This run uses the ASAP7 PDK with modified .lib files. The gates' delay, capacitance and power values were changed, so the results differ from those of the original ASAP7. The other PDK files (.lef, .gds, wire RC) are unchanged.

File: src/rtl/hazard_pkg.sv
// Shared types and helpers for the pipeline hazard controller.
// Forwarding-source encoding, mul/div sequencer states and register-match helpers.
package hazard_pkg;

  localparam int unsigned REG_W = 5;
  localparam logic [REG_W-1:0] REG_ZERO = 5'd0;

  typedef enum logic [1:0] {
    FWD_NONE = 2'b00,
    FWD_WB   = 2'b01,
    FWD_MEM  = 2'b10
  } fwd_e_t;

  typedef enum logic {
    MD_IDLE = 1'b0,
    MD_BUSY = 1'b1
  } md_state_t;

  // $0 is hard-wired, so a write to it never creates a dependency.
  function automatic logic reg_hit(input logic [REG_W-1:0] rd, input logic [REG_W-1:0] src);
    return (rd != REG_ZERO) && (rd == src);
  endfunction

  // The younger producer (MEM) shadows the older one (WB).
  function automatic fwd_e_t fwd_pick(input logic             mem_we,
                                      input logic [REG_W-1:0] mem_rd,
                                      input logic             wb_we,
                                      input logic [REG_W-1:0] wb_rd,
                                      input logic [REG_W-1:0] src);
    if (mem_we && reg_hit(mem_rd, src)) return FWD_MEM;
    if (wb_we && reg_hit(wb_rd, src))   return FWD_WB;
    return FWD_NONE;
  endfunction

endpackage

File: src/rtl/hazard_ctrl_muldiv_seq.sv
// Sequencer for the shared multi-cycle mul/div unit.
// Issues a start pulse from IDLE, stays BUSY for MULDIV_CYCLES cycles, strobes HI/LO on the last one.
module hazard_ctrl_muldiv_seq
  import hazard_pkg::*;
#(
  parameter int unsigned MULDIV_CYCLES = 4
) (
  input  logic clk,
  input  logic reset,
  input  logic issue,
  output logic start,
  output logic busy,
  output logic hilo_we
);

  localparam int unsigned CW = (MULDIV_CYCLES > 1) ? $clog2(MULDIV_CYCLES) : 1;

  md_state_t     state;
  md_state_t     state_nxt;
  logic [CW-1:0] cnt;
  logic [CW-1:0] cnt_nxt;

  always_ff @(posedge clk or posedge reset) begin
    if (reset) begin
      state <= MD_IDLE;
      cnt   <= '0;
    end else begin
      state <= state_nxt;
      cnt   <= cnt_nxt;
    end
  end

  // An issue arriving while BUSY is dropped rather than restarting the unit.
  always_comb begin
    state_nxt = state;
    cnt_nxt   = cnt;
    start     = 1'b0;
    hilo_we   = 1'b0;
    case (state)
      MD_IDLE: begin
        if (issue) begin
          start     = 1'b1;
          state_nxt = MD_BUSY;
          cnt_nxt   = CW'(MULDIV_CYCLES - 1);
        end
      end
      MD_BUSY: begin
        if (cnt == '0) begin
          hilo_we   = 1'b1;
          state_nxt = MD_IDLE;
        end else begin
          cnt_nxt = cnt - CW'(1);
        end
      end
      default: state_nxt = MD_IDLE;
    endcase
  end

  assign busy = (state == MD_BUSY);

endmodule

File: src/rtl/hazard_ctrl.sv
// Central hazard controller: load-use / branch-operand / mul-div stalls, EX and ID forwarding
// selects, mul/div sequencing and a saturating stall-cycle counter.
module hazard_ctrl
  import hazard_pkg::*;
#(
  parameter int unsigned MULDIV_CYCLES = 4,
  parameter int unsigned CNT_W         = 32
) (
  input  logic             clk,
  input  logic             reset,
  input  logic [4:0]       id_rs,
  input  logic [4:0]       id_rt,
  input  logic             id_use_rs,
  input  logic             id_use_rt,
  input  logic             id_is_branch,
  input  logic             id_br_taken,
  input  logic             id_is_muldiv,
  input  logic             id_reads_hilo,
  input  logic [4:0]       ex_rs,
  input  logic [4:0]       ex_rt,
  input  logic [4:0]       ex_rd,
  input  logic             ex_reg_write,
  input  logic             ex_mem_read,
  input  logic             ex_is_muldiv,
  input  logic [4:0]       mem_rd,
  input  logic             mem_reg_write,
  input  logic             mem_mem_read,
  input  logic [4:0]       wb_rd,
  input  logic             wb_reg_write,
  output logic             stall_f,
  output logic             stall_d,
  output logic             flush_d,
  output logic             flush_e,
  output logic [1:0]       fwd_a_e,
  output logic [1:0]       fwd_b_e,
  output logic             fwd_a_d,
  output logic             fwd_b_d,
  output logic             muldiv_start,
  output logic             muldiv_busy,
  output logic             hilo_we,
  output logic [CNT_W-1:0] stall_cnt
);

  logic lw_stall;
  logic br_stall;
  logic md_stall;
  logic stall;

  hazard_ctrl_muldiv_seq #(
    .MULDIV_CYCLES(MULDIV_CYCLES)
  ) u_muldiv_seq (
    .clk    (clk),
    .reset  (reset),
    .issue  (ex_is_muldiv),
    .start  (muldiv_start),
    .busy   (muldiv_busy),
    .hilo_we(hilo_we)
  );

  // Branches compare in ID, so an EX producer or an in-flight load in MEM is not yet forwardable.
  always_comb begin
    lw_stall = ex_mem_read &
               ((id_use_rs & reg_hit(ex_rd, id_rs)) | (id_use_rt & reg_hit(ex_rd, id_rt)));
    br_stall = id_is_branch &
               ((ex_reg_write & (reg_hit(ex_rd, id_rs) | reg_hit(ex_rd, id_rt))) |
                (mem_mem_read & (reg_hit(mem_rd, id_rs) | reg_hit(mem_rd, id_rt))));
    md_stall = (id_is_muldiv | id_reads_hilo) & (muldiv_busy | muldiv_start);
    stall    = lw_stall | br_stall | md_stall;
  end

  assign stall_f = stall;
  assign stall_d = stall;
  assign flush_e = stall;
  // A stalled branch has not resolved yet, so it must not squash the fetch.
  assign flush_d = id_is_branch & id_br_taken & ~stall;

  assign fwd_a_e = fwd_pick(mem_reg_write, mem_rd, wb_reg_write, wb_rd, ex_rs);
  assign fwd_b_e = fwd_pick(mem_reg_write, mem_rd, wb_reg_write, wb_rd, ex_rt);

  // Only an ALU result is ready in MEM; load data arrives too late for the ID comparator.
  assign fwd_a_d = mem_reg_write & ~mem_mem_read & reg_hit(mem_rd, id_rs);
  assign fwd_b_d = mem_reg_write & ~mem_mem_read & reg_hit(mem_rd, id_rt);

  always_ff @(posedge clk or posedge reset) begin
    if (reset) begin
      stall_cnt <= '0;
    end else if (stall && (stall_cnt != {CNT_W{1'b1}})) begin
      stall_cnt <= stall_cnt + CNT_W'(1);
    end
  end

endmodule

File: config.mk
export PLATFORM = asap7
export DESIGN_NAME = hazard_ctrl
export DESIGN_NICKNAME = d
export VERILOG_FILES = /design/src/rtl/hazard_pkg.sv /design/src/rtl/hazard_ctrl_muldiv_seq.sv /design/src/rtl/hazard_ctrl.sv
export SDC_FILE = /design/constraint.sdc
export NUM_CORES = 1
export LEC_CHECK = 0
export BUFFER_PORTS_ARGS = -buffer_cell BUFx4_ASAP7_75t_R
export CELL_PAD_IN_SITES_DETAIL_PLACEMENT = 0
export CELL_PAD_IN_SITES_GLOBAL_PLACEMENT = 1
export CORE_AREA = 1.2 1.2 12.5 9.9
export CORNER = WC
export CTS_BUF_LIST = BUFx16f_ASAP7_75t_R
export DETAILED_ROUTE_END_ITERATION = 10
export DIE_AREA = 0 0 13.7 11.1
export GPL_TIMING_DRIVEN = 0
export PLACE_DENSITY_LB_ADDON = 0.05
export SLEW_MARGIN = 20
export SYNTH_ARGS = -nofsm -noshare
export SYNTH_HDL_FRONTEND = slang
export SYNTH_SLANG_ARGS = --single-unit
export WC_NLDM_LIB_FILES = /design/modified/asap7sc7p5t_AO_RVT_SS_nldm_211120.lib /design/modified/asap7sc7p5t_INVBUF_RVT_SS_nldm_220122.lib /design/modified/asap7sc7p5t_OA_RVT_SS_nldm_211120.lib /design/modified/asap7sc7p5t_SIMPLE_RVT_SS_nldm_211120.lib /design/modified/asap7sc7p5t_SEQ_RVT_SS_nldm_220123.lib
File: constraint.sdc
# times in ps, capacitances in fF
create_clock -name clk -period 455 [get_ports clk]
set_input_delay 68.25 -clock clk [delete_from_list [all_inputs] [get_ports clk]]
set_output_delay 68.25 -clock clk [all_outputs]
set_load 2 [all_outputs]
File: asap7_excerpts/config.mk
# From asap7/config.mk (excerpt)
# A value set with ?= is a default, which the design's own settings replace.
export DONT_USE_CELLS          = *x1p*_ASAP7* *xp*_ASAP7*
export DONT_USE_CELLS          += SDF* ICG*
export IO_PLACER_H             ?= M4
export IO_PLACER_V             ?= M5
export PLACE_DENSITY ?= 0.60
export MIN_ROUTING_LAYER       ?= M2
export MIN_CLK_ROUTING_LAYER   ?= M4
export MAX_ROUTING_LAYER       ?= M7
File: asap7_excerpts/tech.lef
# From asap7/lef/asap7_tech_1x_201209.lef (excerpt)
LAYER M1
  TYPE ROUTING ;
  DIRECTION VERTICAL ;
  PITCH 0.036 ;
  WIDTH 0.018 ;
END M1
LAYER M2
  TYPE ROUTING ;
  DIRECTION HORIZONTAL ;
  WIDTH 0.018 ;
  PITCH 0.045 0.036 ;
END M2
LAYER M3
  TYPE ROUTING ;
  DIRECTION VERTICAL ;
  PITCH 0.036 ;
  WIDTH 0.018 ;
END M3
LAYER M4
  TYPE ROUTING ;
  DIRECTION HORIZONTAL ;
  PITCH 0.048 ;
  WIDTH 0.024 ;
END M4
LAYER M5
  TYPE ROUTING ;
  DIRECTION VERTICAL ;
  PITCH 0.048 ;
  WIDTH 0.024 ;
END M5
LAYER M6
  TYPE ROUTING ;
  DIRECTION HORIZONTAL ;
  PITCH 0.064 ;
  WIDTH 0.032 ;
END M6
LAYER M7
  TYPE ROUTING ;
  DIRECTION VERTICAL ;
  PITCH 0.064 ;
  WIDTH 0.032 ;
  TYPE ROUTING ;
  DIRECTION VERTICAL ;
END M7
# From asap7/lef/asap7sc7p5t_28_R_1x_220121a.lef (excerpt)
SITE asap7sc7p5t
  CLASS CORE ;
  SIZE 0.054 BY 0.270 ;
END asap7sc7p5t
File: asap7_excerpts/setRC.tcl
# From asap7/setRC.tcl (excerpt)
# Resistance in kohm and capacitance in fF, per um of wire. Final timing uses extracted values instead.
set_layer_rc -layer M2 -resistance 4.62311E-02 -capacitance 1.84542E-01
set_layer_rc -layer M3 -resistance 3.63251E-02 -capacitance 1.53955E-01
set_layer_rc -layer M4 -resistance 2.03083E-02 -capacitance 1.89434E-01
set_layer_rc -layer M5 -resistance 1.93005E-02 -capacitance 1.71593E-01
set_layer_rc -layer M6 -resistance 1.18619E-02 -capacitance 1.76146E-01
set_layer_rc -layer M7 -resistance 1.25311E-02 -capacitance 1.47030E-01
set_wire_rc -signal -resistance 3.23151E-02 -capacitance 1.73323E-01
set_wire_rc -clock -resistance 5.13971E-02 -capacitance 1.44549E-01
File: asap7_excerpts/modified/cells.lib
/* modified .lib (not the original values) */
/* Excerpt of the modified library that the flow read. It holds, for a selection of cell families,
   the type with the most instances after synthesis of the first run. Some cells of the worst setup
   path after layout of the first run are included. Some of that path's arcs have their delay table,
   with only the index points near the path's slews and loads. Where several tables fit an arc's
   edges, the slowest sets its delay; tables that set no delay on this path are left out. The other
   tables are samples, cut to their first index points. All files have the units and conditions of
   the first. Other cells, attributes and tables are omitted. */
/* /design/modified/asap7sc7p5t_AO_RVT_SS_nldm_211120.lib (modified) */
library (asap7sc7p5t_AO_RVT_SS_nldm_211120) {
  delay_model : table_lookup;
  capacitive_load_unit (1,ff);
  leakage_power_unit : "1pW";
  time_unit : "1ps";
  voltage_unit : "1V";
  nom_voltage : 0.63;
  lu_table_template (delay_template_7x7_x1) {
    variable_1 : input_net_transition;
    variable_2 : total_output_net_capacitance;
  }
  cell (AO21x1_ASAP7_75t_R) {
    area : 0.08748;
    leakage_power () {
      value : 1691.3;
    }
    pin (Y) {
      direction : output;
      function : "(A1 * A2) + (B)";
      timing () {
        related_pin : "A1";
        timing_sense : positive_unate;
        timing_type : combinational;
        cell_rise (delay_template_7x7_x1) {
          index_1 ("5, 10");
          index_2 ("0.72, 1.44");
          values ( \
            "18.6431, 22.6102", \
            "19.5971, 23.5666" \
          );
        }
      }
    }
    pin (A1) {
      direction : input;
      capacitance : 0.499071;
    }
    pin (A2) {
      direction : input;
      capacitance : 0.512404;
    }
    pin (B) {
      direction : input;
      capacitance : 0.513267;
    }
  }
}
/* /design/modified/asap7sc7p5t_INVBUF_RVT_SS_nldm_220122.lib (modified) */
library (asap7sc7p5t_INVBUF_RVT_SS_nldm_211120) {
  lu_table_template (delay_template_7x7_x1) {
    variable_1 : input_net_transition;
    variable_2 : total_output_net_capacitance;
  }
  power_lut_template (power_template_7x7_x1) {
    variable_1 : input_transition_time;
    variable_2 : total_output_net_capacitance;
  }
  cell (BUFx2_ASAP7_75t_R) {
    area : 0.0729;
    leakage_power () {
      value : 1603.02;
    }
    pin (Y) {
      direction : output;
      function : "A";
    }
    pin (A) {
      direction : input;
      capacitance : 0.61793;
    }
  }
  cell (BUFx3_ASAP7_75t_R) {
    area : 0.08748;
    pin (Y) {
      direction : output;
      function : "A";
      timing () {
        related_pin : "A";
        timing_sense : positive_unate;
        timing_type : combinational;
        cell_fall (delay_template_7x7_x1) {
          index_1 ("20, 40, 80, 160");
          index_2 ("5.76, 11.52");
          values ( \
            "27, 33.9005", \
            "31.7943, 38.692", \
            "39.4987, 46.5504", \
            "49.6906, 56.9289" \
          );
        }
      }
    }
    pin (A) {
      direction : input;
      capacitance : 0.717003;
    }
  }
  cell (BUFx4_ASAP7_75t_R) {
    area : 0.10206;
    pin (Y) {
      direction : output;
      function : "A";
      timing () {
        related_pin : "A";
        timing_sense : positive_unate;
        timing_type : combinational;
        cell_fall (delay_template_7x7_x1) {
          index_1 ("10, 20, 40");
          index_2 ("2.88, 5.76");
          values ( \
            "28.531, 32.3603", \
            "30.9455, 34.7817", \
            "36.0975, 39.8931" \
          );
        }
      }
    }
    pin (A) {
      direction : input;
      capacitance : 0.62389;
    }
  }
  cell (INVx1_ASAP7_75t_R) {
    area : 0.04374;
    leakage_power () {
      value : 721.301;
    }
    pin (Y) {
      direction : output;
      function : "!A";
      timing () {
        related_pin : "A";
        timing_sense : negative_unate;
        timing_type : combinational;
        cell_rise (delay_template_7x7_x1) {
          index_1 ("5, 10, 20");
          index_2 ("0.72, 1.44, 2.88");
          values ( \
            "5.7629, 8.48151, 13.8496", \
            "6.78919, 9.52656, 14.9008", \
            "8.8218, 11.6167, 17.003" \
          );
        }
      }
      internal_power () {
        related_pin : "A";
        rise_power (power_template_7x7_x1) {
          index_1 ("5, 10");
          index_2 ("0.72, 1.44");
          values ( \
            "0.159158, 0.161615", \
            "0.154608, 0.158111" \
          );
        }
      }
    }
    pin (A) {
      direction : input;
      capacitance : 0.71767;
    }
  }
}
/* /design/modified/asap7sc7p5t_OA_RVT_SS_nldm_211120.lib (modified) */
library (asap7sc7p5t_OA_RVT_SS_nldm_211120) {
  lu_table_template (delay_template_7x7_x1) {
    variable_1 : input_net_transition;
    variable_2 : total_output_net_capacitance;
  }
  cell (OA211x2_ASAP7_75t_R) {
    area : 0.11664;
    pin (Y) {
      direction : output;
      function : "(A1 * B * C) + (A2 * B * C)";
      timing () {
        related_pin : "A2";
        timing_sense : positive_unate;
        timing_type : combinational;
        cell_rise (delay_template_7x7_x1) {
          index_1 ("20, 40");
          index_2 ("1.44, 2.88");
          values ( \
            "36.1407, 41.7737", \
            "41.6061, 47.224" \
          );
        }
      }
    }
    pin (A1) {
      direction : input;
      capacitance : 0.561122;
    }
    pin (A2) {
      direction : input;
      capacitance : 0.59694;
    }
    pin (B) {
      direction : input;
      capacitance : 0.452528;
    }
    pin (C) {
      direction : input;
      capacitance : 0.465193;
    }
  }
  cell (OA21x2_ASAP7_75t_R) {
    area : 0.10206;
    leakage_power () {
      value : 2271.07;
    }
    pin (Y) {
      direction : output;
      function : "(A1 * B) + (A2 * B)";
    }
    pin (A1) {
      direction : input;
      capacitance : 0.636126;
    }
    pin (A2) {
      direction : input;
      capacitance : 0.673226;
    }
    pin (B) {
      direction : input;
      capacitance : 0.659194;
    }
  }
}
/* /design/modified/asap7sc7p5t_SIMPLE_RVT_SS_nldm_211120.lib (modified) */
library (asap7sc7p5t_SIMPLE_RVT_SS_nldm_211120) {
  lu_table_template (delay_template_7x7_x1) {
    variable_1 : input_net_transition;
    variable_2 : total_output_net_capacitance;
  }
  power_lut_template (power_template_7x7_x1) {
    variable_1 : input_transition_time;
    variable_2 : total_output_net_capacitance;
  }
  cell (AND3x1_ASAP7_75t_R) {
    area : 0.08748;
    leakage_power () {
      value : 1070.54;
    }
    pin (Y) {
      direction : output;
      function : "(A * B * C)";
      timing () {
        related_pin : "C";
        timing_sense : positive_unate;
        timing_type : combinational;
        cell_rise (delay_template_7x7_x1) {
          index_1 ("10, 20");
          index_2 ("0.72, 1.44");
          values ( \
            "28.6579, 33.4348", \
            "30.3413, 35.0961" \
          );
        }
        cell_fall (delay_template_7x7_x1) {
          index_1 ("20, 40");
          index_2 ("0.72, 1.44");
          values ( \
            "22.3218, 25.6133", \
            "27.61, 30.9264" \
          );
        }
      }
    }
    pin (A) {
      direction : input;
      capacitance : 0.477341;
    }
    pin (B) {
      direction : input;
      capacitance : 0.444686;
    }
    pin (C) {
      direction : input;
      capacitance : 0.443998;
    }
  }
  cell (NAND2x1_ASAP7_75t_R) {
    area : 0.08748;
    leakage_power () {
      value : 795.522;
    }
    pin (Y) {
      direction : output;
      function : "(!A) + (!B)";
      timing () {
        related_pin : "A";
        timing_sense : negative_unate;
        timing_type : combinational;
        cell_rise (delay_template_7x7_x1) {
          index_1 ("5, 10");
          index_2 ("0.72, 1.44, 2.88");
          values ( \
            "10.2654, 13.5204, 19.8933", \
            "11.393, 14.676, 21.0753" \
          );
        }
      }
    }
    pin (A) {
      direction : input;
      capacitance : 0.878654;
    }
    pin (B) {
      direction : input;
      capacitance : 0.878222;
    }
  }
  cell (NOR2x1_ASAP7_75t_R) {
    area : 0.08748;
    leakage_power () {
      value : 1082.02;
    }
    pin (Y) {
      direction : output;
      function : "(!A * !B)";
    }
    pin (A) {
      direction : input;
      capacitance : 1.16585;
    }
    pin (B) {
      direction : input;
      capacitance : 1.18501;
    }
  }
  cell (NOR3x2_ASAP7_75t_R) {
    area : 0.2916;
    pin (Y) {
      direction : output;
      function : "(!A * !B * !C)";
      timing () {
        related_pin : "C";
        timing_sense : negative_unate;
        timing_type : combinational;
        cell_fall (delay_template_7x7_x1) {
          index_1 ("20, 40");
          index_2 ("2.88, 5.76, 11.52");
          values ( \
            "23.8711, 30.9537, 44.5728", \
            "31.1896, 38.372, 51.6096" \
          );
        }
      }
    }
    pin (A) {
      direction : input;
      capacitance : 3.10427;
    }
    pin (B) {
      direction : input;
      capacitance : 3.02162;
    }
    pin (C) {
      direction : input;
      capacitance : 2.77786;
    }
  }
  cell (OR4x1_ASAP7_75t_R) {
    area : 0.10206;
    leakage_power () {
      value : 970.973;
    }
    pin (Y) {
      direction : output;
      function : "(A) + (B) + (C) + (D)";
      timing () {
        related_pin : "A";
        timing_sense : positive_unate;
        timing_type : combinational;
        cell_rise (delay_template_7x7_x1) {
          index_1 ("5, 10, 20");
          index_2 ("0.72, 1.44, 2.88");
          values ( \
            "11.9866, 15.0209, 20.8339", \
            "13.1518, 16.1867, 22.0313", \
            "15.3503, 18.3915, 24.1686" \
          );
        }
      }
    }
    pin (A) {
      direction : input;
      capacitance : 0.631546;
    }
    pin (B) {
      direction : input;
      capacitance : 0.581263;
    }
    pin (C) {
      direction : input;
      capacitance : 0.576672;
    }
    pin (D) {
      direction : input;
      capacitance : 0.598438;
    }
  }
  cell (TIEHIx1_ASAP7_75t_R) {
    area : 0.04374;
    leakage_power () {
      value : 1.17366;
    }
    pin (H) {
      direction : output;
      function : "1";
    }
  }
  cell (XNOR2x1_ASAP7_75t_R) {
    area : 0.17496;
    pin (Y) {
      direction : output;
      function : "(A * B) + (!A * !B)";
      timing () {
        related_pin : "A";
        timing_sense : positive_unate;
        timing_type : combinational;
        when : "B";
        cell_rise (delay_template_7x7_x1) {
          index_1 ("5, 10, 20, 40");
          index_2 ("0.72, 1.44");
          values ( \
            "21.6612, 24.2712", \
            "22.7623, 25.3118", \
            "25.3972, 27.8526", \
            "30.2397, 32.7806" \
          );
        }
      }
    }
    pin (A) {
      direction : input;
      capacitance : 1.5742;
    }
    pin (B) {
      direction : input;
      capacitance : 1.58417;
    }
  }
  cell (XNOR2x2_ASAP7_75t_R) {
    area : 0.16038;
    leakage_power () {
      value : 3148.76;
    }
    pin (Y) {
      direction : output;
      function : "(A * B) + (!A * !B)";
      internal_power () {
        related_pin : "B";
        when : "!A";
        rise_power (power_template_7x7_x1) {
          index_1 ("5, 10");
          index_2 ("1.44, 2.88, 5.76");
          values ( \
            "0.58829, 0.596683, 0.604808", \
            "0.582907, 0.591124, 0.59928" \
          );
        }
      }
    }
    pin (A) {
      direction : input;
      capacitance : 1.01948;
    }
    pin (B) {
      direction : input;
      capacitance : 0.970434;
    }
  }
}
/* /design/modified/asap7sc7p5t_SEQ_RVT_SS_nldm_220123.lib (modified) */
library (asap7sc7p5t_SEQ_RVT_SS_nldm_220123) {
  lu_table_template (delay_template_7x7) {
    variable_1 : input_net_transition;
    variable_2 : total_output_net_capacitance;
  }
  power_lut_template (passive_power_template_7x1) {
    variable_1 : input_transition_time;
  }
  cell (DFFASRHQNx1_ASAP7_75t_R) {
    area : 0.37908;
    leakage_power () {
      value : 3563.91;
    }
    pin (QN) {
      direction : output;
      function : "IQN";
      timing () {
        related_pin : "CLK";
        timing_sense : non_unate;
        timing_type : rising_edge;
        cell_rise (delay_template_7x7) {
          index_1 ("5, 10");
          index_2 ("0.72, 1.44, 2.88");
          values ( \
            "44.4925, 49.2897, 57.2444", \
            "45.5793, 50.3852, 58.3375" \
          );
        }
      }
    }
    pin (CLK) {
      direction : input;
      capacitance : 0.447001;
      internal_power () {
        when : "(!D * !RESETN * !SETN * !QN)";
        rise_power (passive_power_template_7x1) {
          index_1 ("5, 10");
          values ( \
            "0.382082, 0.379253" \
          );
        }
      }
    }
    pin (D) {
      direction : input;
      capacitance : 0.543645;
    }
    pin (RESETN) {
      direction : input;
      capacitance : 0.725146;
    }
    pin (SETN) {
      direction : input;
      capacitance : 1.0572;
    }
    ff (IQN,IQNN) {
      clear : "!SETN";
      clocked_on : "CLK";
      next_state : "!D";
      preset : "!RESETN";
    }
  }
}
(results with the modified .lib)
# The excerpt's cells in the synthesized netlist of the first run
# synth_cells_by_type
cell,n,total_area_um2
INVx1,42,1.837
XNOR2x2,40,6.415
DFFASRHQNx1,35,13.268
XNOR2x1,26,4.549
AND3x1,18,1.575
OR4x1,12,1.225
NOR2x1,12,1.050
OA21x2,6,0.612
BUFx2,5,0.364
AO21x1,4,0.350
NAND2x1,3,0.262
NOR3x2,1,0.292
OA211x2,1,0.117
BUFx3,1,0.087
TIEHIx1,1,0.044
other types (20),57,6.386
total,264,38.433

# Slew, load and delay along the final worst setup path of the first run
# Loads are pin plus wire capacitance. Wire resistance can move a delay away from a plain table lookup.
# layout_launch
path_type,input-to-output
port_arrival_ps,68.2
# layout_path_arcs
cell,pins,edge_in_out,wire_delay_in_ps,input_slew_ps,output_load_fF,arc_delay_ps
BUFx4,A->Y,rise->rise,0.1,0.2,3.70,23.0
XNOR2x1,A->Y,rise->rise,0.6,16.6,0.53,23.9
AND3x1,C->Y,rise->rise,0.0,16.2,1.29,33.4
AND5x1,C->Y,rise->rise,0.2,22.5,0.71,48.8
OA211x2,A2->Y,rise->rise,0.1,20.1,2.85,41.5
NOR3x2,C->Y,rise->fall,0.4,28.1,6.88,36.4
BUFx3,A->Y,fall->fall,0.3,48.3,10.95,39.1
AND3x1,C->Y,fall->fall,0.7,32.1,0.79,25.8
BUFx4,A->Y,fall->fall,0.1,11.0,2.24,27.9
# layout_capture
arrival_time_ps,370.4
required_ps,386.8
path_slack_ps,16.3

(results with the modified .lib)
==> impl_summary.txt, run 1 <==
----------------------------------------------------
[Run]
  Max-capacitance violation count ... 0

[Placed design]
  Final estimated routing congestion in global placement ... between 0.5 and 0.6
  Count of input and output buffers ... a little over 90
  Post-detail-place hpwl ... roughly 670 µm

[Cells and area]
  Fraction of layout cells with a size suffix above 1 ... 44.86%
  Nets@finish ... 447
  Number of fillers in the final layout ... 512
  Number of inserted diodes ... 0
  Most common library cell in the layout ignoring fill and taps ... BUFx4_ASAP7_75t_R
  Area added between synthesis and finish ... 37.86%
  Commonest cells after routing, fill and taps aside ... 93 x BUFx4_ASAP7_75t_R, 43 x INVx1_ASAP7_75t_R, 40 x XNOR2x2_ASAP7_75t_R

[Clock tree]
  # resized after CTS ... 0
  Cell chosen for the clock root ... BUFx16f_ASAP7_75t_R
  Clock slew at the register clock pins of the worst setup and hold paths ... approximately 9.8 ps
  Worst-case clock buffer depth ... 2
  Post-CTS Setup Inserts ... 0
  Sink count of the clock tree ... 35
  Later-pin clock latency in the skew report ... 38 ps
  Clock tree from TritonCTS ... built
  TritonCTS Buffers ... 5
  CTS H-Tree Depth ... 2
  CTS hold repair buffers ... 0

[Timing]
  WHS ... 56.74 ps
  Count of endpoints failing hold in the final timing report ... 0
  Tmin final ... between 400 and 500 ps
  RSZ-0062 raised after global routing ... no
  Worst clock skew on the final layout ... around 2.7 ps
  Sum of negative setup slack ... 0 ps
  Final Setup Violations ... 0
  Highest Clock Rate ... 2.280 GHz
  Normalized max-slew margin ... a little over half
  Final Max Tran Viols ... 0
  Slew @ Worst Pin ... about 150 ps
  Period utilization ... between 90% and 100%

[Synth]
  Largest family of logic cells by synthesized area ... XOR/XNOR gates
  Top cell type's share of synthesized area ... approximately 35%
  Avg Inst Size Synth ... approximately 0.15 µm²
  Synthesized instance count ... around 260
  Count of cell types in the netlist ... 35
  Adder-cell area share of the yosys netlist ... 0%
  Post-synthesis xor/xnor area fraction ... between 20% and 30%
  Count of synthesis-stage warnings from yosys ... 1
  Post-synthesis cell area ... approximately 38 µm²
  Flip-flop and latch count after synthesis ... 35
  Yosys top cell by area ... DFFASRHQNx1_ASAP7_75t_R
  Proportion of synthesized chip area in sequential cells ... roughly 35%
  Fraction of registers with async set or reset after synthesis ... between 90% and 100%
  Simple-gate area share of the yosys netlist ... about a quarter
  Largest cells by area after synthesis ... DFFASRHQNx1_ASAP7_75t_R 35%, XNOR2x2_ASAP7_75t_R 17%, XNOR2x1_ASAP7_75t_R 12%, INVx1_ASAP7_75t_R 4.8%, AND3x1_ASAP7_75t_R 4.1%
  Predominant post-synthesis flop cell ... DFFASRHQNx1_ASAP7_75t_R
  Post-synthesis compound-gate area fraction ... under 10%

[Floorplanning]
  Row count ... 31
  Die ar. ... 152.1 µm²
  Io pins ... 94
  Core footprint ... 94.01 µm²
  Starting Density ... between 40% and 50%
  Chip height ... 11.10 µm
  Floorplan die width ... 13.70 µm

[Run status]
  Status ... finished, final reports clean

[Routing]
  Total DRC errors in the routed layout ... 0
  Initial detailed-routing violation count ... 50
  Number of vias per cell after detailed routing ... 5.922
  Number of search-and-repair iterations in the first detailed-routing pass ... 3
  Detailed-route wire length per cell ... between 1.5 and 2 µm
  Number of vias in the routed layout ... 2730
  Total detailed-routing wirelength ... 791 µm
  Antenna-violating nets left ... 0

[Global route]
  Global-route total usage across every layer ... approximately 6.6%
  Number of global-route vias before repair ... between 2000 and 3000
  Largest net degree at the start of global routing ... 36
  Wire length of the first global-routing pass ... approximately 1300 µm
  Global route overflow ... 0

[Critical path]
  Critical Path Source Type ... input pin
  R2r worst-path depth ... 8
  Required @ worst endpoint ... 387 ps
  Classification of the worst setup path ... in -> out
  Element type at the critical path end ... output port
  Critical-path maximum fanout ... 10
  Worst path arrival time ... approximately 370 ps

[Power]
  Leak ... around 530 nW
  Cell Int Power ... about 0.35 mW
  Part of the power in combinational logic ... a little over a third
  Max IR drop VDD ... roughly 4.5 mV
  Clock share of power ... a little over a quarter
  Switching share of power ... 22.89%
  Power density over the cells ... 8556 nW/µm²
  Portion of total power attributed to sequential cells ... between 30 and 40%
  Switching power ... a little over 0.1 mW

[Worst hold path]
  Worst hold-check path type ... reg -> reg
  Cells on Worst Hold Path ... 1

----------------------------------------------------
## power by group through the flow
stage	logic, mW	registers (mW)	clock network (mW)
2_1_floorplan	0.0975	0.169	0
3_3_place_gp	0.159	0.172	0
3_5_place_dp	0.160	0.172	0
4_1_cts	0.160	0.171	0.125
5_1_grt	0.165	0.172	0.128
6_report	0.159	0.171	0.124
## final timing paths
kind                                     startpoint                         to  slack [ps]
setup / recovery                           ex_rd[0]                    flush_d          16
hold / removal             stall_cnt[1]$_DFFE_PP0P_   stall_cnt[1]$_DFFE_PP0P_          57
setup reg to reg           stall_cnt[3]$_DFFE_PP0P_  stall_cnt[21]$_DFFE_PP0P_          76
hold reg to reg            stall_cnt[1]$_DFFE_PP0P_   stall_cnt[1]$_DFFE_PP0P_          57
max in group asynchronous                     reset  stall_cnt[19]$_DFFE_PP0P_         346
min in group asynchronous                     reset   stall_cnt[2]$_DFFE_PP0P_          83
## through the flow
stage | cell area [µm²] | total power, mW | instances | util, % | setup slack [ps]
after floorplan | 39.92 | 0.2667 | 298 | - | 85.78
after global placement | 51.22 | 0.3312 | 453 | 54.48 | 19.45
after detailed placement | 51.23 | 0.3317 | 453 | 54.50 | 17.72
after CTS | 52.98 | 0.4558 | 461 | 56.36 | 16.70
after global routing | 52.98 | 0.4650 | 461 | 56.36 | 5.164
final | 52.98 | 0.4533 | 461 | 56.36 | 16.34
## critical path, cell delays in order
cell	delay (ps)
BUFx4_ASAP7_75t_R	23
XNOR2x1_ASAP7_75t_R	24
AND3x1_ASAP7_75t_R	33
AND5x1_ASAP7_75t_R	49
OA211x2_ASAP7_75t_R	41
NOR3x2_ASAP7_75t_R	36
BUFx3_ASAP7_75t_R	39
AND3x1_ASAP7_75t_R	26
BUFx4_ASAP7_75t_R	28
## cells in the mapped netlist, types with 5 or more instances
| master | instances |
|---|---|
| NOR2x1_ASAP7_75t_R | 12 |
| INVx1_ASAP7_75t_R | 42 |
| XNOR2x2_ASAP7_75t_R | 40 |
| AND4x1_ASAP7_75t_R | 8 |
| AND5x1_ASAP7_75t_R | 6 |
| AND3x1_ASAP7_75t_R | 18 |
| OR3x1_ASAP7_75t_R | 9 |
| AND2x2_ASAP7_75t_R | 9 |
| OR4x1_ASAP7_75t_R | 12 |
| OA21x2_ASAP7_75t_R | 6 |
| DFFASRHQNx1_ASAP7_75t_R | 35 |
| BUFx2_ASAP7_75t_R | 5 |
| XNOR2x1_ASAP7_75t_R | 26 |
## area by class of cell
| class | instances | area [µm²] | share of cell area, % |
|---|---|---|---|
| Clock inverter | 3 | 0.1458 | 0.2752 |
| Inverter | 43 | 1.910 | 3.605 |
| Sequential cell | 35 | 13.27 | 25.04 |
| Clock buffer | 5 | 1.604 | 3.027 |
| Multi-Input combinational cell | 175 | 22.19 | 41.88 |
| Buffer | 10 | 1.035 | 1.954 |
| Timing Repair Buffer | 93 | 9.492 | 17.91 |
| Tap cell | 62 | 1.808 | 3.412 |
| Tie cell | 35 | 1.531 | 2.889 |
## per-layer routing
metal	GRT usage [%]	wire (µm)	vias to the layer above
M1	-	-	1058
M4	4.046	108	40
M7	0	0	-
M3	11.37	327	176
M2	14.91	318	1456
M5	2.266	36	0
M6	0	0	0
## kinds of logic after synthesis
kind of cell    after synthesis
compound gates               17
xor+xnor                     66
buf+inv                      53
flops                        35
other cells                   1
simple gates                 92
## flip-flops by register name, indices dropped and copies added (netlist names)
name and flops:
u_muldiv_seq.busy 1, stall_cnt 32, u_muldiv_seq.cnt 2
(Power assumes the default switching activity.)
==> run 2, diff against run 1 <==
--- a/config.mk
+++ b/config.mk
@@ -8,14 +8,15 @@
 export BUFFER_PORTS_ARGS = -buffer_cell BUFx4_ASAP7_75t_R
 export CELL_PAD_IN_SITES_DETAIL_PLACEMENT = 0
 export CELL_PAD_IN_SITES_GLOBAL_PLACEMENT = 1
-export CORE_AREA = 1.2 1.2 12.5 9.9
+export CORE_AREA = 1.2 1.2 12.1 9.6
 export CORNER = WC
 export CTS_BUF_LIST = BUFx16f_ASAP7_75t_R
 export DETAILED_ROUTE_END_ITERATION = 10
-export DIE_AREA = 0 0 13.7 11.1
+export DIE_AREA = 0 0 13.3 10.8
 export GPL_TIMING_DRIVEN = 0
+export HOLD_SLACK_MARGIN = 8.0
 export PLACE_DENSITY_LB_ADDON = 0.05
-export SLEW_MARGIN = 20
+export SLEW_MARGIN = 10
 export SYNTH_ARGS = -nofsm -noshare
 export SYNTH_HDL_FRONTEND = slang
 export SYNTH_SLANG_ARGS = --single-unit
==> constraint.sdc (replaced) <==
# times in ps, capacitances in fF
create_clock -name clk -period 515 [get_ports clk]
set_input_delay 77.25 -clock clk [delete_from_list [all_inputs] [get_ports clk]]
set_output_delay 77.25 -clock clk [all_outputs]
set_load 2 [all_outputs]
(results with the modified .lib)
==> impl_summary.txt, run 2 (synthesis gave the netlist of run 1 again) <==
----------------------------------------------------
[Routing]
  Total DRC errors in the routed layout ... 0 (unchanged)
  Total detailed-routing wirelength ... 842 µm (+6.4%)
  Routed M2 length ... 341 µm (+7.2%)
  DR WL M4 ... 66 µm (-39%)
  Number of vias per cell after detailed routing ... 6.175 (+4.3%)
  Detailed-route wire length per cell ... 1.842 µm (+7.4%)
  Number of vias in the routed layout ... 2822 (+3.4%)
  Antenna-violating nets left ... 0 (unchanged)
  Number of search-and-repair iterations in the first detailed-routing pass ... 2 (-1)
  Initial detailed-routing violation count ... 54 (+8.0%)
  Sum of M3 wire segment lengths after detailed routing ... 366 µm (+12%)

[Clock tree]
  TritonCTS Buffers ... 5 (unchanged)
  Worst-case clock buffer depth ... 2 (unchanged)
  Cell chosen for the clock root ... BUFx16f_ASAP7_75t_R
  CTS H-Tree Depth ... 2 (unchanged)
  Post-CTS Setup Inserts ... 0 (unchanged)
  CTS hold repair buffers ... 0 (unchanged)
  Sink count of the clock tree ... 35 (unchanged)
  Clock tree from TritonCTS ... built
  Later-pin clock latency in the skew report ... 38 ps (about the same)
  Clock slew at the register clock pins of the worst setup and hold paths ... 9 ps (about the same)
  # resized after CTS ... 0 (unchanged)

[Placed design]
  Final estimated routing congestion in global placement ... 0.5467 (+6.3%)
  Placed inst area ... 51.16 µm² (-0.14%)
  Post-detail-place hpwl ... 695.8 µm (+4.2%)
  Count of input and output buffers ... 93 (unchanged)

[Cells and area]
  Reg with most FFs ... stall_cnt
  Post-Route Utilization ... 60.08% (+3.7 points)
  Area added between synthesis and finish ... 37.44%
  Most common library cell in the layout ignoring fill and taps ... BUFx4_ASAP7_75t_R
  Commonest cells after routing, fill and taps aside ... 93 x BUFx4_ASAP7_75t_R, 42 x INVx1_ASAP7_75t_R, 40 x XNOR2x2_ASAP7_75t_R
  Nets@finish ... 447 (unchanged)
  Number of inserted diodes ... 0 (unchanged)
  Fraction of layout cells with a size suffix above 1 ... 44.84% (about the same)
  Max FFs per register ... 32 (unchanged)
  Cell area after layout ... 52.82 µm² (-0.30%)

[Global route]
  Global route overflow ... 0 (unchanged)
  Global-route total usage across every layer ... 7.124% (+0.53 points)
  Largest net degree at the start of global routing ... 36 (unchanged)
  Wire length of the first global-routing pass ... 1306 µm (-0.53%)
  Number of global-route vias before repair ... 2799 (+1.9%)

[Run]
  Max-capacitance violation count ... 0 (unchanged)

[Critical path]
  Biggest cell delay along the critical path ... 48 ps (about the same)
  Worst path arrival time ... 378 ps (+7 ps)
  List of cells traversed by the critical path ... BUFx4 -> XNOR2x1 -> AND3x1 -> AND5x1 -> OA211x2 -> NOR3x2 -> BUFx3 -> AND3x1 -> BUFx4
  Beginning of the worst register-to-register path ... stall_cnt[3]$_DFFE_PP0P_
  R2r setup slk ... 130 ps (+55 ps)
  Classification of the worst setup path ... in -> out
  Terminus of the critical flop-to-flop path ... stall_cnt[23]$_DFFE_PP0P_
  Required @ worst endpoint ... 438 ps (+51 ps)
  R2r worst-path depth ... 8 (unchanged)
  Element type at the critical path end ... output port
  Critical Path Source Type ... input pin
  Critical-path maximum fanout ... 10 (unchanged)
  Slowest-stage cell, CP ... AND5x1_ASAP7_75t_R

[Timing]
  Tmin final ... roughly 460 ps
  Slew @ Worst Pin ... 148.0 ps (+2.912 ps)
  WHS ... 56.28 ps (-0.4584 ps)
  Count of endpoints failing hold in the final timing report ... 0 (unchanged)
  Worst clock skew on the final layout ... 2.212 ps (-0.5321 ps)
  Sum of negative setup slack ... 0 ps (unchanged)
  Highest Clock Rate ... between 2 and 2.5 GHz
  Normalized max-slew margin ... 53.75% (-0.91 points)
  Final Setup Violations ... 0 (unchanged)
  Period utilization ... 88.35%
  Final Max Tran Viols ... 0 (unchanged)
  RSZ-0062 raised after global routing ... no

[Floorplanning]
  Die ar. ... 143.6 µm² (-5.5%)
  Core footprint ... 87.92 µm² (-6.5%)
  Io pins ... 94 (unchanged)
  Row count ... 30 (-3.2%)
  Floorplan die width ... 13.30 µm (-2.9%)
  Chip height ... 10.80 µm (-2.7%)
  Starting Density ... 43.72% (+2.8 points)

[Worst hold path]
  Worst hold-check path type ... reg -> reg
  Launch instance of the worst min-delay path ... stall_cnt[1]$_DFFE_PP0P_
  Cells on Worst Hold Path ... 1 (unchanged)
  Hold endpoint ... stall_cnt[1]$_DFFE_PP0P_

[Power]
  Leak ... 528.2 nW (-0.20%)
  Max IR drop VDD ... 3.581 mV (-20%)
  Total power draw ... 0.3981 mW (-12%)
  Power density over the cells ... 7537 nW/µm² (-12%)

[Run status]
  Status ... finished, final reports clean

----------------------------------------------------
==> run 2: cell count changes in the layout (fill, tap and decap cells not counted), sizes merged <==
cell,delta
INV,-2
==> run 2: worst max path at each step <==
stage / start / slack (ps) / endpoint
final: ex_rd[2] / 60 / flush_d
after global routing: ex_rd[2] / 53 / flush_d
after CTS: ex_rd[2] / 61 / flush_d
after detailed placement: ex_rd[2] / 61 / flush_d
after global placement: ex_rd[0] / 62 / flush_d
after floorplan: id_rt[0] / 128 / flush_d
==> run 2: area by class of cell <==
type,instances,area [µm²]
clock inverter,1,0.04374
timing repair buffer,93,9.492
fill,505,35.09
multi-input combinational,175,22.19
sequential,35,13.27
inverter,43,1.910
buffer,10,1.035
clock buffer,5,1.604
tie,35,1.531
tap,60,1.750
==> run 2: power breakdown <==
group / leakage, nW / internal [mW] / switching (mW)
sequential: 80.1 / 0.134 / 0.0167
combinational: 418 / 0.0929 / 0.0476
clock: 30.4 / 0.0807 / 0.0261
==> run 2: worst max-delay path, delay by kind of cell <==
kind,cells,cell delay (ps)
xor gates and xnor gates,1,24
AOI/OAI and AO/OA,1,41
and+or+nand+nor,4,141
buffers and inverters,3,89
==> run 2: metal layers <==
metal	up-vias	global-route usage (%)	part of all wire (%)
M1	1055	-	-
M2	1542	16.82	40
M3	156	12.35	43
M4	69	2.922	7.8
M5	0	3.044	8.0
M6	0	0	0
M7	-	0	0
==> run 2: per-stage QoR <==
step / setup WS, ps / std cells
after floorplan: 127.8 / 298
after global placement: 61.89 / 451
after detailed placement: 60.71 / 451
after CTS: 60.57 / 457
after global routing: 52.51 / 457
final: 59.98 / 457
==> run 3, diff against run 2 <==
--- a/config.mk
+++ b/config.mk
@@ -15,7 +15,7 @@
 export DIE_AREA = 0 0 13.3 10.8
 export GPL_TIMING_DRIVEN = 0
 export HOLD_SLACK_MARGIN = 8.0
-export PLACE_DENSITY_LB_ADDON = 0.05
+export PLACE_DENSITY = 0.86
 export SLEW_MARGIN = 10
 export SYNTH_ARGS = -nofsm -noshare
 export SYNTH_HDL_FRONTEND = slang
(results with the modified .lib)
==> impl_summary.txt, run 3 (synthesis gave the netlist of run 1 again) <==
----------------------------------------------------
[Worst hold path]
  Cells on Worst Hold Path ... 1 (unchanged)
  Worst hold-check path type ... reg -> reg
  Hold endpoint ... stall_cnt[17]$_DFFE_PP0P_
  Launch instance of the worst min-delay path ... stall_cnt[17]$_DFFE_PP0P_

[Placed design]
  Post-placement cell count ... 451 (unchanged)
  Final estimated routing congestion in global placement ... 0.5701 (+4.3%)
  Post-detail-place hpwl ... 697.9 µm (+0.30%)
  Placed inst area ... 51.16 µm² (unchanged)
  Count of input and output buffers ... 93 (unchanged)

[Critical path]
  Terminus of the critical flop-to-flop path ... stall_cnt[21]$_DFFE_PP0P_
  Element type at the critical path end ... output port
  R2r worst-path depth ... 8 (unchanged)
  List of cells traversed by the critical path ... BUFx4 -> XNOR2x1 -> AND3x1 -> AND5x1 -> OA211x2 -> NOR3x2 -> BUFx3 -> AND3x1 -> BUFx4
  Slowest-stage cell, CP ... AND5x1_ASAP7_75t_R
  Beginning of the worst register-to-register path ... stall_cnt[3]$_DFFE_PP0P_
  Required @ worst endpoint ... 438 ps (about the same)
  Biggest cell delay along the critical path ... 48 ps (about the same)
  Worst path arrival time ... 376 ps (about the same)
  Critical-path maximum fanout ... 10 (unchanged)
  Critical Path Source Type ... input pin
  Classification of the worst setup path ... in -> out
  Dominant delay contributor by cell family on the critical path ... simple AND/OR/NAND/NOR gates
  Combined buffer and inverter count along the critical path ... 3 (unchanged)
  R2r setup slk ... 130 ps (about the same)

[Global route]
  Largest net degree at the start of global routing ... 36 (unchanged)
  Global-route total usage across every layer ... 7.057% (-0.067 points)
  Global route overflow ... 0 (unchanged)
  Number of global-route vias before repair ... 2836 (+1.3%)
  Wire length of the first global-routing pass ... 1297 µm (-0.69%)

[Clock tree]
  # resized after CTS ... 0 (unchanged)
  Sink count of the clock tree ... 35 (unchanged)
  Worst-case clock buffer depth ... 2 (unchanged)
  Later-pin clock latency in the skew report ... 38 ps (about the same)
  Clock slew at the register clock pins of the worst setup and hold paths ... 9 ps (about the same)
  TritonCTS Buffers ... 5 (unchanged)
  Post-CTS Setup Inserts ... 0 (unchanged)
  Clock tree from TritonCTS ... built
  Cell chosen for the clock root ... BUFx16f_ASAP7_75t_R
  CTS H-Tree Depth ... 2 (unchanged)
  CTS hold repair buffers ... 0 (unchanged)

[Timing]
  Tmin final ... 453.6 ps (-1.437 ps)
  Period utilization ... 88.07% (-0.28 points)
  Final Max Tran Viols ... 0 (unchanged)
  Sum of negative setup slack ... 0 ps (unchanged)
  Worst clock skew on the final layout ... 2.730 ps (+0.5186 ps)
  Final Setup Violations ... 0 (unchanged)
  RSZ-0062 raised after global routing ... no
  Normalized max-slew margin ... 76.72% (+23 points)
  Highest Clock Rate ... 2.205 GHz (+0.32%)
  Count of endpoints failing hold in the final timing report ... 0 (unchanged)
  Slew @ Worst Pin ... 74.50 ps (-73.51 ps)

[Cells and area]
  Most common library cell in the layout ignoring fill and taps ... BUFx4_ASAP7_75t_R
  Count of placed standard cells in the final layout, fillers left out ... 459 (+0.44%)
  Reg with most FFs ... stall_cnt
  Nets@finish ... 449 (+0.45%)
  Cell area after layout ... 53.10 µm² (+0.52%)
  Number of inserted diodes ... 0 (unchanged)
  Area added between synthesis and finish ... 38.16%
  Fraction of layout cells with a size suffix above 1 ... 44.86% (about the same)
  Max FFs per register ... 32 (unchanged)
  Commonest cells after routing, fill and taps aside ... 93 x BUFx4_ASAP7_75t_R, 43 x INVx1_ASAP7_75t_R, 40 x XNOR2x2_ASAP7_75t_R
  Number of fillers in the final layout ... 494 (-2.2%)

[Floorplanning]
  Core footprint ... 87.92 µm² (unchanged)
  Io pins ... 94 (unchanged)
  Starting Density ... 43.72% (unchanged)
  Chip height ... 10.80 µm (unchanged)
  Die ar. ... 143.6 µm² (unchanged)
  Row count ... 30 (unchanged)
  Floorplan die width ... 13.30 µm (unchanged)

[Routing]
  Detailed-route wire length per cell ... 1.824 µm (-1.0%)
  Number of search-and-repair iterations in the first detailed-routing pass ... 2 (unchanged)
  Number of vias per cell after detailed routing ... 6.153 (-0.37%)
  Antenna-violating nets left ... 0 (unchanged)
  Total detailed-routing wirelength ... 837 µm (-0.59%)
  Initial detailed-routing violation count ... 49 (-9.3%)
  Number of vias in the routed layout ... 2824 (+0.071%)
  Total DRC errors in the routed layout ... 0 (unchanged)

[Run]
  Max-capacitance violation count ... 0 (unchanged)

[Power]
  Max IR drop VDD ... 3.739 mV (+4.4%)
  Leak ... 532.7 nW (+0.84%)
  Power density over the cells ... 7505 nW/µm² (-0.43%)

[Run status]
  Status ... finished, final reports clean

----------------------------------------------------
[run 3: cell types whose count changed in the layout (fill, tap and decap cells not counted), sizes merged]
cell  previous run  this run
BUF            108       110
[run 3: layer usage]
layer,share of wire (%),track usage [%],wire (µm),up-vias
M2,39,16.06,329,1520
M5,11,3.723,88,0
M4,6.7,2.103,56,84
M1,-,-,-,1057
M7,0,0,0,-
M3,43,12.86,363,163
M6,0,0,0,0
[run 3: metrics by stage]
stage	utilization [%]	hold slack [ps]	power, mW	setup WS, ps
floorplan	-	53.99	0.2357	127.8
global placement	58.19	56.23	0.2921	61.58
detailed placement	58.19	56.32	0.2932	61.52
CTS	60.07	56.98	0.3995	61.38
global route	60.40	58.20	0.4082	51.83
finish	60.40	56.38	0.3985	61.42
[run 3: worst max path at each step]
stage / startpoint / to / slack (ps) / cells past startpoint
4_1_cts: ex_rd[0] / flush_d / 61 / 9
5_1_grt: ex_rd[0] / flush_d / 52 / 9
2_1_floorplan: id_rt[0] / flush_d / 128 / 7
3_3_place_gp: ex_rd[0] / flush_d / 62 / 9
3_5_place_dp: ex_rd[0] / flush_d / 62 / 9
6_report: ex_rd[0] / flush_d / 61 / 9
[run 3: where the power goes]
part           total (mW)  switching [mW]  internal [mW]
logic               0.142          0.0480         0.0936
registers           0.150          0.0167          0.134
clock network       0.106          0.0255         0.0807
[run 3: final cells by class]
type,instances,area [µm²],area share (%)
Buffer,10,1.035,1.949
Timing Repair Buffer,95,9.783,18.42
Multi-Input combinational cell,175,22.19,41.79
Clock inverter,1,0.04374,0.08237
Clock buffer,5,1.604,3.020
Sequential cell,35,13.27,24.99
Inverter,43,1.895,3.569
Tap cell,60,1.750,3.295
Tie cell,35,1.531,2.883
